## config.mk

```make
export PLATFORM = asap7
export DESIGN_NAME = pwm_output_stage
export DESIGN_NICKNAME = d
export VERILOG_FILES = /design/src/rtl/pwm_output_stage.sv
export SDC_FILE = /design/constraint.sdc
export NUM_CORES = 1
export LEC_CHECK = 0
export BUFFER_PORTS_ARGS = -buffer_cell BUFx3_ASAP7_75t_R
export CORE_UTILIZATION = 35
export CORNER = WC
export CTS_CLUSTER_DIAMETER = 20
export DETAILED_ROUTE_END_ITERATION = 16
export GPL_TIMING_DRIVEN = 0
export PLACE_DENSITY = 0.54
export SETUP_SLACK_MARGIN = 30.0
export SLEW_MARGIN = 20
export SYNTH_ARGS = -nofsm -noshare
export SYNTH_HDL_FRONTEND = slang
export SYNTH_SLANG_ARGS = --single-unit
```

## constraint.sdc

```tcl
# times in ps, capacitances in fF
create_clock -name clk_in_i -period 5320 [get_ports clk_in_i]
set_input_delay 1064 -clock clk_in_i [delete_from_list [all_inputs] [get_ports clk_in_i]]
set_output_delay 1064 -clock clk_in_i [all_outputs]
set_load 1 [all_outputs]
```

## src/rtl/pwm_output_stage.sv

```systemverilog
// rtl/pwm_output_stage.sv - PID word to PWM duty converter with period-boundary double buffering
module pwm_output_stage #(
    parameter int CNT_W      = 16,
    parameter int MIN_PERIOD = 2
) (
    input  logic             clk_in_i,
    input  logic             reset_n_i,
    input  logic             clk_en_i,
    input  logic             enable_i,
    input  logic             man_control_i,
    input  logic [15:0]      pid_i,
    input  logic [CNT_W-1:0] man_duty_i,
    input  logic [CNT_W-1:0] period_i,
    input  logic [CNT_W-1:0] duty_min_i,
    input  logic [CNT_W-1:0] duty_max_i,
    output logic             pwm_o,
    output logic             period_done_o,
    output logic [CNT_W-1:0] duty_o
);

    typedef enum logic {IDLE, RUN} state_t;

    localparam logic [CNT_W-1:0] MIN_P = CNT_W'(MIN_PERIOD);
    localparam logic [CNT_W-1:0] ONE   = CNT_W'(1);

    state_t           state, state_nx;
    logic [CNT_W-1:0] cnt, cnt_nx;
    logic [CNT_W-1:0] per_sh, per_sh_nx;
    logic [CNT_W-1:0] duty_sh, duty_sh_nx;
    logic [CNT_W-1:0] duty_calc;
    logic             done_nx, pwm_nx;

    logic [CNT_W-1:0] per_in, scaled, clamp_lo, clamp_hi, src, calc_nx;

    // Duty target: scale the controller word to the period, clamp, then limit to one full period.
    always_comb begin
        per_in   = (period_i < MIN_P) ? MIN_P : period_i;
        scaled   = CNT_W'(((CNT_W+16)'(pid_i) * (CNT_W+16)'(per_in)) >> 16);
        clamp_lo = (scaled < duty_min_i) ? duty_min_i : scaled;
        clamp_hi = (clamp_lo > duty_max_i) ? duty_max_i : clamp_lo;
        src      = man_control_i ? man_duty_i : clamp_hi;
        calc_nx  = (src > per_in) ? per_in : src;
    end

    always_comb begin
        state_nx   = state;
        cnt_nx     = cnt;
        per_sh_nx  = per_sh;
        duty_sh_nx = duty_sh;
        done_nx    = 1'b0;
        pwm_nx     = 1'b0;
        case (state)
            IDLE: begin
                cnt_nx = '0;
                if (enable_i && clk_en_i) begin
                    per_sh_nx  = per_in;
                    duty_sh_nx = duty_calc;
                    state_nx   = RUN;
                end
            end
            RUN: begin
                if (!enable_i) begin
                    // Disable aborts the period outright; the restart begins from count zero.
                    state_nx = IDLE;
                    cnt_nx   = '0;
                end else begin
                    pwm_nx = (cnt < duty_sh);
                    if (clk_en_i) begin
                        if (cnt == per_sh - ONE) begin
                            cnt_nx     = '0;
                            per_sh_nx  = per_in;
                            duty_sh_nx = duty_calc;
                            done_nx    = 1'b1;
                        end else begin
                            cnt_nx = cnt + ONE;
                        end
                    end
                end
            end
            default: begin
                state_nx = IDLE;
                cnt_nx   = '0;
            end
        endcase
    end

    always_ff @(posedge clk_in_i or negedge reset_n_i) begin
        if (!reset_n_i) begin
            state         <= IDLE;
            cnt           <= '0;
            per_sh        <= MIN_P;
            duty_sh       <= '0;
            duty_calc     <= '0;
            pwm_o         <= 1'b0;
            period_done_o <= 1'b0;
        end else begin
            state         <= state_nx;
            cnt           <= cnt_nx;
            per_sh        <= per_sh_nx;
            duty_sh       <= duty_sh_nx;
            duty_calc     <= calc_nx;
            pwm_o         <= pwm_nx;
            period_done_o <= done_nx;
        end
    end

    assign duty_o = duty_sh;

endmodule

```

# Word level (Yosys, flattened, before mapping)
# Cells that the tools add are included.
# totals
ff_bits	67
latchBits	0
ramBits	0
mem_bits_ro	0
inputBits	85
out_inout_bits	18
mem_count	0
# op_classes
addsub	2
mul	1
div	0
magnitude_cmp	5
eq_ne	6
shifts	0
muxes	28
bitwise_logic	1
n_reduce_logical	2
# op_table
operator	count
$mux W16	16
$pmux W16 S2	3
$gt A16 B16 Y1	2
$lt A16 B16 Y1	2
$mul A16 B16 Y32	1
$add A16 B1 Y16 const B	1
$eq A16 B16 Y1	1
$lt A16 B2 Y1 const B	1
$sub A16 B1 Y16 const B	1
$mux W1	8
$ne A2 B2 Y1 const B	3
$reduce_and A4 Y1	1
$ne A3 B3 Y1 const B	1
$ne A2 B1 Y1 const B	1
$pmux W1 S2	1
$logic_and A1 B1 Y1	1
$not A1 Y1	1

# Longest topological paths before layout
# Gate-level depths: netlist (run 1).
# logic_depth
depth_word	10
mapped_depth	47

# Worst setup path before layout (run 1)
# Ideal clock, no wire load.
# synth_timing
kind	input-to-reg
from	input period_i[1]
to	register duty_calc[8]
setup_ps	34.2
t_arrival_ps	3333.1
slack_ps	1952.7
cell_stages	45
path_buffers	5
path_cell_list	OR4x1 > OR5x1 > OAI21x1 > BUFx2 > AND2x2 > FAx1 > INVx1 > FAx1 > INVx1 > FAx1 > INVx1 > FAx1 > INVx1 > FAx1 > INVx1 > FAx1 > XOR2x2 > NAND2x1 > [9 not listed] > BUFx6f > AO31x2 > AO21x1 > AO221x1 > OR4x1 > OR5x1 > BUFx3 > OA211x2 > AO21x1 > AOI21x1 > XNOR2x2 > OR5x1 > NOR3x1 > AO221x1 > BUFx6f > BUFx3 > AO21x1 > OA21x2
# synth_between
elab_chain_len	10
# synth_rtl
item	line_no	source
start, declared	13	input logic [CNT_W-1:0] period_i,
$lt A16 B2 Y1	37	per_in = (period_i < MIN_P) ? MIN_P : period_i;
$mux W16 *	37	
$mul A16 B16 Y32	38	scaled = CNT_W'(((CNT_W+16)'(pid_i) * (CNT_W+16)'(per_in)) >> 16);
$lt A16 B16 Y1	39	clamp_lo = (scaled < duty_min_i) ? duty_min_i : scaled;
$mux W16	39	
$gt A16 B16 Y1	40	clamp_hi = (clamp_lo > duty_max_i) ? duty_max_i : clamp_lo;
$mux W16	40	
$mux W16	41	src = man_control_i ? man_duty_i : clamp_hi;
$gt A16 B16 Y1	42	calc_nx = (src > per_in) ? per_in : src;
$mux W16 *	42	
via calc_nx[8]	33	logic [CNT_W-1:0] per_in, scaled, clamp_lo, clamp_hi, src, calc_nx;
end signal, assigned	101	duty_calc <= calc_nx;
end, declared	30	logic [CNT_W-1:0] duty_calc;
# Mark *: on every way through the listed nets, which the timed path passes. The rest lies on a longest branch.
# A chain may end at the register's enable or synchronous reset.

# Final worst setup path (run 1)
# layout_timing
from	input period_i[1]
to	register duty_calc[13]
# Same word-level chain as after synthesis.

==> impl_summary.txt, run 1 <==
----------------------------------------------------
[Detailed routing]
  Via density per instance ... 7.14
  Vias ... 16300
  Antenna Nets Post-Route ... 0
  Starting DRT DRC Count ... 295
  Number of optimization iterations in the first detailed-route pass ... 4
  Average wire length per cell after detail routing ... 2.40 um
  Drt drc ... 0
  Post-detailed-routing wire length ... 5480 um

[CTS]
  Post-CTS Setup Inserts ... 0
  Clock slew at reported path FFs ... 22 ps
  Cells resized by post-CTS repair ... 0
  Clock buffer count from CTS ... 9
  Skew-Pair Late Insertion Delay ... 77 ps
  Post-CTS Hold Fix Bufs ... 0
  Depth of the CTS H-tree ... 3
  Number of clock sinks seen by CTS ... 67
  CTS tree ... done
  Clock root cell ... BUFx8_ASAP7_75t_R
  Number of buffers on the longest clock path ... 2

[Floorplan]
  Die span in y ... 26.9 um
  Core area ... 609 um^2
  Floorplan row count ... 91
  I/O Pins ... 103
  Initial core utilization ... 35.5%
  Width of the die ... 26.9 um
  Die area ... 722 um^2

[Synth]
  Top post-synthesis cells by count ... 392 x INVx1_ASAP7_75t_R, 287 x AND2x2_ASAP7_75t_R, 186 x FAx1_ASAP7_75t_R
  Most area-hungry cell type in the Yosys netlist ... FAx1_ASAP7_75t_R
  Unique cell type count in the Yosys netlist ... 43
  Leading cell type by number of instances after synthesis ... INVx1_ASAP7_75t_R
  Top cells by area, synth ... FAx1_ASAP7_75t_R 18%, DFFASRHQNx1_ASAP7_75t_R 12%, AND2x2_ASAP7_75t_R 12%
  Fraction of registers with async set or reset after synthesis ... 100%
  Number of warnings printed during yosys synthesis ... 1
  Register bit total from synthesis ... 67
  Top flip-flop cell by instance count after synthesis ... DFFASRHQNx1_ASAP7_75t_R
  Seq/Total Area, Yosys ... 11.7%
  Gate count after technology mapping ... 1917
  Post-synthesis cell area ... 216 um^2
  Average size of a mapped cell ... 0.113 um^2
  Proportion of netlist area held by the largest area contributor ... 17.5%

[Finish]
  Final design utilization ... 38.8%
  Final-layout fill cell count ... 3153
  N_diodes ... 0
  Number of nets in the final layout ... 2367
  Share of layout cells above drive strength 1 ... 40.8%
  Layout-stage area growth over the synthesis result ... 9.14%

[Global routing]
  Total gr overflow ... 0
  Wire length of the first global-routing pass ... 8430 um
  Via count of the first global-routing pass ... 15400
  Pin count of the biggest net entering global routing ... 68
  All-Layer GR Usage ... 9.07%

[Critical path]
  Slowest-stage cell, CP ... FAx1_ASAP7_75t_R
  Worst path top cell family by delay ... simple AND/OR/NAND/NOR gates
  Maximum fanout along the worst path ... 10
  Sum of buffers and inverters on the critical path ... 11
  Worst Path Class, Setup ... primary input to register
  Kind of end point of the critical path ... register
  Required time worst endpoint ... 5364 ps
  Sort of element at the start of the critical path ... primary input
  Arrival time of data at the critical path endpoint ... 3599 ps
  Cell with the most instances on the worst path ... FAx1_ASAP7_75t_R
  Maximum single-stage delay on the critical path ... 148 ps

[STA]
  Slew headroom ... 34.3%
  Number of setup violations in the final report ... 0
  RSZ-0062 raised after global routing ... false
  Fmax achieved ... 0.281 GHz
  Post-route setup TNS ... 0 ps
  Count of final max-slew check failures ... 0
  Final period util ... 66.8%
  Clock skew ... 5.53 ps
  Endpoints failing hold ... 0
  Fin crit period ... 3555 ps
  Transition at the pin with the smallest max-transition slack ... 210 ps

[Place]
  Final weighted congestion of routability-driven global placement ... 0.602
  HPWL after detailed placement ... 4600 um
  Count of buffers inserted at the top-level ports ... 100

[Min path]
  Worst hold-check path type ... register to register

[Run status]
  Run status ... completed

[Flow run]
  Maximum Capacitance Violations ... 0

----------------------------------------------------
[worst register-to-register path, stage delays in order (launching register included)]
cell	delay, ps
DFFASRHQNx1_ASAP7_75t_R	115
AND3x1_ASAP7_75t_R	55
AND2x2_ASAP7_75t_R	42
AND3x1_ASAP7_75t_R	54
AND2x2_ASAP7_75t_R	40
AND3x1_ASAP7_75t_R	51
AND3x1_ASAP7_75t_R	58
AND3x1_ASAP7_75t_R	57
XNOR2x2_ASAP7_75t_R	62
OAI21x1_ASAP7_75t_R	17
AO32x1_ASAP7_75t_R	38
AND5x1_ASAP7_75t_R	79
OA211x2_ASAP7_75t_R	54
BUFx2_ASAP7_75t_R	54
BUFx2_ASAP7_75t_R	77
NAND2x1_ASAP7_75t_R	35
OA21x2_ASAP7_75t_R	36
[per-layer routing]
layer	track usage (%)	vias to the layer above	routed length (um)
M4	0.943	83	336
M6	0	0	0
M3	19.9	749	2870
M1	-	5943	-
M5	1.22	0	105
M7	0	-	0
M2	21.6	9533	2170
[path summary, 6_finish.rpt]
path | from | depth (start not counted) | slack, ps | to
setup / recovery | period_i[1] | 46 | 1765 | duty_calc[13]
hold / removal | duty_calc[15] | 2 | 93 | duty_o[15]
setup reg to reg | per_sh[0] | 16 | 4390 | duty_o[2]
hold reg to reg | duty_calc[15] | 2 | 93 | duty_o[15]
max in group asynchronous | reset_n_i | 3 | 4172 | per_sh[1]
min in group asynchronous | reset_n_i | 1 | 998 | cnt[10]
[final cells by class]
cell class / count / area [um^2] / share of cell area, %
clock buffers: 10 / 1.75 / 0.741
flip-flops and latches: 67 / 25.4 / 10.8
plain buffers: 86 / 6.53 / 2.77
well taps: 182 / 5.31 / 2.25
multi-input cells: 1371 / 167 / 70.8
inverters: 392 / 17.1 / 7.26
repair buffers: 102 / 9.35 / 3.96
tie cells: 67 / 2.93 / 1.24
clock inverters: 6 / 0.481 / 0.204
[placed cells by master (no fill, tap or decap), types with 26 or more instances in the layout]
cell type,instances
OR2x2_ASAP7_75t_R,47
XOR2x2_ASAP7_75t_R,51
FAx1_ASAP7_75t_R,186
TIEHIx1_ASAP7_75t_R,67
NAND2x1_ASAP7_75t_R,78
AOI21x1_ASAP7_75t_R,26
NOR2x1_ASAP7_75t_R,72
AO21x1_ASAP7_75t_R,95
AND2x2_ASAP7_75t_R,287
MAJx2_ASAP7_75t_R,42
AND3x1_ASAP7_75t_R,59
XNOR2x2_ASAP7_75t_R,94
OAI21x1_ASAP7_75t_R,33
OR3x1_ASAP7_75t_R,47
INVx1_ASAP7_75t_R,392
OA21x2_ASAP7_75t_R,69
BUFx2_ASAP7_75t_R,80
BUFx3_ASAP7_75t_R,102
OA211x2_ASAP7_75t_R,26
DFFASRHQNx1_ASAP7_75t_R,67
[flip-flops by register name (all words and copies together), names as in the netlist]
signal and count:
cnt 16, duty_calc 16, duty_o 16, per_sh 16
period_done_o 1, pwm_o 1, state 1
[through the flow]
| step | area, um^2 | hold WS [ps] | setup WS, ps | instances |
|---|---|---|---|---|
| 3_5_place_dp | 233 | 96.0 | 1695 | 2265 |
| 3_3_place_gp | 233 | 95.0 | 1697 | 2265 |
| 5_1_grt | 236 | 94.9 | 1682 | 2283 |
| 2_1_floorplan | 219 | 94.2 | 1953 | 1983 |
| 4_1_cts | 236 | 93.6 | 1772 | 2281 |
| 6_report | 236 | 92.8 | 1765 | 2283 |
[kinds of logic after synthesis]
| kind of cell | share of synthesized area (%) |
|---|---|
| XOR/XNOR | 11.1 |
| buffers and inverters | 10.9 |
| AND/OR/NAND/NOR | 27.7 |
| adder cells (fa/ha/maj) | 20.1 |
| other | 0.0202 |
| flip-flops | 11.7 |
| AO/OA/AOI/OAI | 18.4 |
Power of run 1 is left out: the tool's default activity adds up to more than one toggle a clock period on the data nets, which glitch-free logic cannot reach.
==> inputs of run 2 (changes only) <==
--- a/config.mk
+++ b/config.mk
@@ -11,7 +11,7 @@
 export CTS_CLUSTER_DIAMETER = 20
 export DETAILED_ROUTE_END_ITERATION = 16
 export GPL_TIMING_DRIVEN = 0
-export PLACE_DENSITY = 0.54
+export PLACE_DENSITY = 0.56
 export SETUP_SLACK_MARGIN = 30.0
 export SLEW_MARGIN = 20
 export SYNTH_ARGS = -nofsm -noshare
==> constraint.sdc (replaced) <==
# times in ps, capacitances in fF
create_clock -name clk_in_i -period 2940 [get_ports clk_in_i]
set_input_delay 588 -clock clk_in_i [delete_from_list [all_inputs] [get_ports clk_in_i]]
set_output_delay 588 -clock clk_in_i [all_outputs]
set_load 1 [all_outputs]
==> run 2 against run 1 <==
Net effect: flip-flop and latch count unchanged; register-to-register slack worse by 2400 ps; global-route usage fell by 0.10 points; utilization grew 0.64 points; non-clock buffer count is 43 higher; highest routed layer is now M6; sequential share of layout area shrank 0.18 points; via count rose by 1.1%.
==> impl_summary.txt, run 2 (synthesized netlist as in run 1, its figures left out) <==
----------------------------------------------------
[STA]
  Post-route setup TNS ... 0 ps
  Count of final max-slew check failures ... 0
  Fin crit period ... 2855 ps
  Endpoints failing hold ... 0
  Fmax achieved ... 0.350 GHz
  Final period util ... 97.1%
  Final setup margin ... 85.4 ps
  Clock skew ... 5.09 ps
  Number of setup violations in the final report ... 0
  RSZ-0062 raised after global routing ... false
  Transition at the pin with the smallest max-transition slack ... 175 ps
  Slew headroom ... 45.4%

[Critical path]
  Sum of buffers and inverters on the critical path ... 10
  Maximum fanout along the worst path ... 10
  Arrival time of data at the critical path endpoint ... 2898 ps
  Sort of element at the start of the critical path ... primary input
  Crit Reg-Reg Endpoint ... duty_o[3]
  Worst Path Class, Setup ... primary input to register
  Kind of end point of the critical path ... register
  Slack of the worst reg-to-reg path ... 2009 ps
  Required time worst endpoint ... 2984 ps
  Cell with the most instances on the worst path ... OR4x1_ASAP7_75t_R
  Worst reg-to-reg path cell count ... 16
  Slowest-stage cell, CP ... FAx1_ASAP7_75t_R
  Worst path top cell family by delay ... simple AND/OR/NAND/NOR gates
  Maximum single-stage delay on the critical path ... 90 ps
  Worst R2R Start ... per_sh[0]

[Finish]
  Number of nets in the final layout ... 2410
  Most common cell after layout, fill and taps aside ... INVx1_ASAP7_75t_R
  N_diodes ... 0
  Commonest cells after routing, fill and taps aside ... 392 x INVx1_ASAP7_75t_R, 287 x AND2x2_ASAP7_75t_R, 186 x FAx1_ASAP7_75t_R, 113 x BUFx3_ASAP7_75t_R, 107 x BUFx2_ASAP7_75t_R
  Share of layout cells above drive strength 1 ... 42.2%
  Layout-stage area growth over the synthesis result ... 10.9%

[Floorplan]
  Die area ... 722 um^2
  Floorplan row count ... 91
  I/O Pins ... 103
  Die span in y ... 26.9 um
  Initial core utilization ... 35.5%
  Core area ... 609 um^2
  Width of the die ... 26.9 um

[Detailed routing]
  Number of optimization iterations in the first detailed-route pass ... 4
  Via density per instance ... 7.09
  Detailed-routed wire length on M4 ... 408 um
  M2 wire length ... 2040 um
  Post-detailed-routing wire length ... 5410 um
  Starting DRT DRC Count ... 361
  Vias ... 16500
  Antenna Nets Post-Route ... 0
  Detail Route M3 WL ... 2830 um
  Drt drc ... 0
  Average wire length per cell after detail routing ... 2.33 um

[CTS]
  Skew-Pair Late Insertion Delay ... 75 ps
  Clock slew at reported path FFs ... 21 ps
  Number of clock sinks seen by CTS ... 67
  Depth of the CTS H-tree ... 3
  Number of buffers on the longest clock path ... 2
  Post-CTS Hold Fix Bufs ... 0
  Clock buffer count from CTS ... 9
  CTS tree ... done
  Clock root cell ... BUFx8_ASAP7_75t_R

[Global routing]
  Total gr overflow ... 0
  Via count of the first global-routing pass ... 15500
  Pin count of the biggest net entering global routing ... 68
  All-Layer GR Usage ... 8.97%
  Wire length of the first global-routing pass ... 8350 um

[Min path]
  Startpoint of the worst hold path ... duty_calc[15]
  Hold path depth ... 2
  Worst hold-check path type ... register to register
  End point of the most critical hold path ... duty_o[15]

[Place]
  Worst slack after detailed placement ... -207 ps
  Final weighted congestion of routability-driven global placement ... 0.585
  HPWL after detailed placement ... 4570 um
  Count of buffers inserted at the top-level ports ... 100

[Flow run]
  Maximum Capacitance Violations ... 0

[Run status]
  Run status ... completed

----------------------------------------------------
[run 2: area by class of cell]
class | instances | area, um^2
clock inverters | 3 | 0.233
plain buffers | 86 | 6.77
inverters | 392 | 17.1
well taps | 182 | 5.31
flip-flops and latches | 67 | 25.4
tie cells | 67 | 2.93
fillers | 3142 | 369
multi-input cells | 1371 | 167
clock buffers | 13 | 2.13
repair buffers | 145 | 12.9
[run 2: worst max path at each step]
stage               slack, ps       endpoint         start  depth (start not counted)
global placement         -205   duty_calc[8]   period_i[1]                         46
global route               29  duty_calc[10]  period_i[13]                         47
detailed placement       -207   duty_calc[8]   period_i[1]                         46
floorplan                  49   duty_calc[8]   period_i[1]                         45
finish                     85  duty_calc[13]   period_i[6]                         45
CTS                        39  duty_calc[13]   period_i[1]                         42
[run 2: layer usage]
layer	track usage [%]	share of wire, %
M6	0.0256	0.018
M5	1.43	2.3
M7	0	0
M4	1.31	7.5
M3	19.6	52
M2	20.8	38
[run 2: through the flow]
stage,cell area [um^2],hold slack [ps],utilization [%],instances
finish,240,92.3,39.4,2326
global route,240,93.1,39.4,2326
CTS,237,92.5,38.9,2298
detailed placement,233,95.6,38.3,2265
global placement,233,94.9,38.3,2265
floorplan,219,94.2,-,1983
[run 2: repair_timing]
| item | in CTS | in global routing |
|---|---|---|
| gates cloned | 0 | 1 |
| hold endpoints to repair | 0 | 0 |
| resized for setup | 3 | 8 |
| setup buffers | 17 | 25 |
| endpoints found under the setup margin | 16 | 16 |
| pin swaps | 16 | 29 |
[run 2: worst min-delay path, stage by stage (launching register included)]
cell	delay (ps)
DFFASRHQNx1_ASAP7_75t_R	80
NAND2x1_ASAP7_75t_R	15
OA21x2_ASAP7_75t_R	23
Power of run 2 is left out for the same reason.
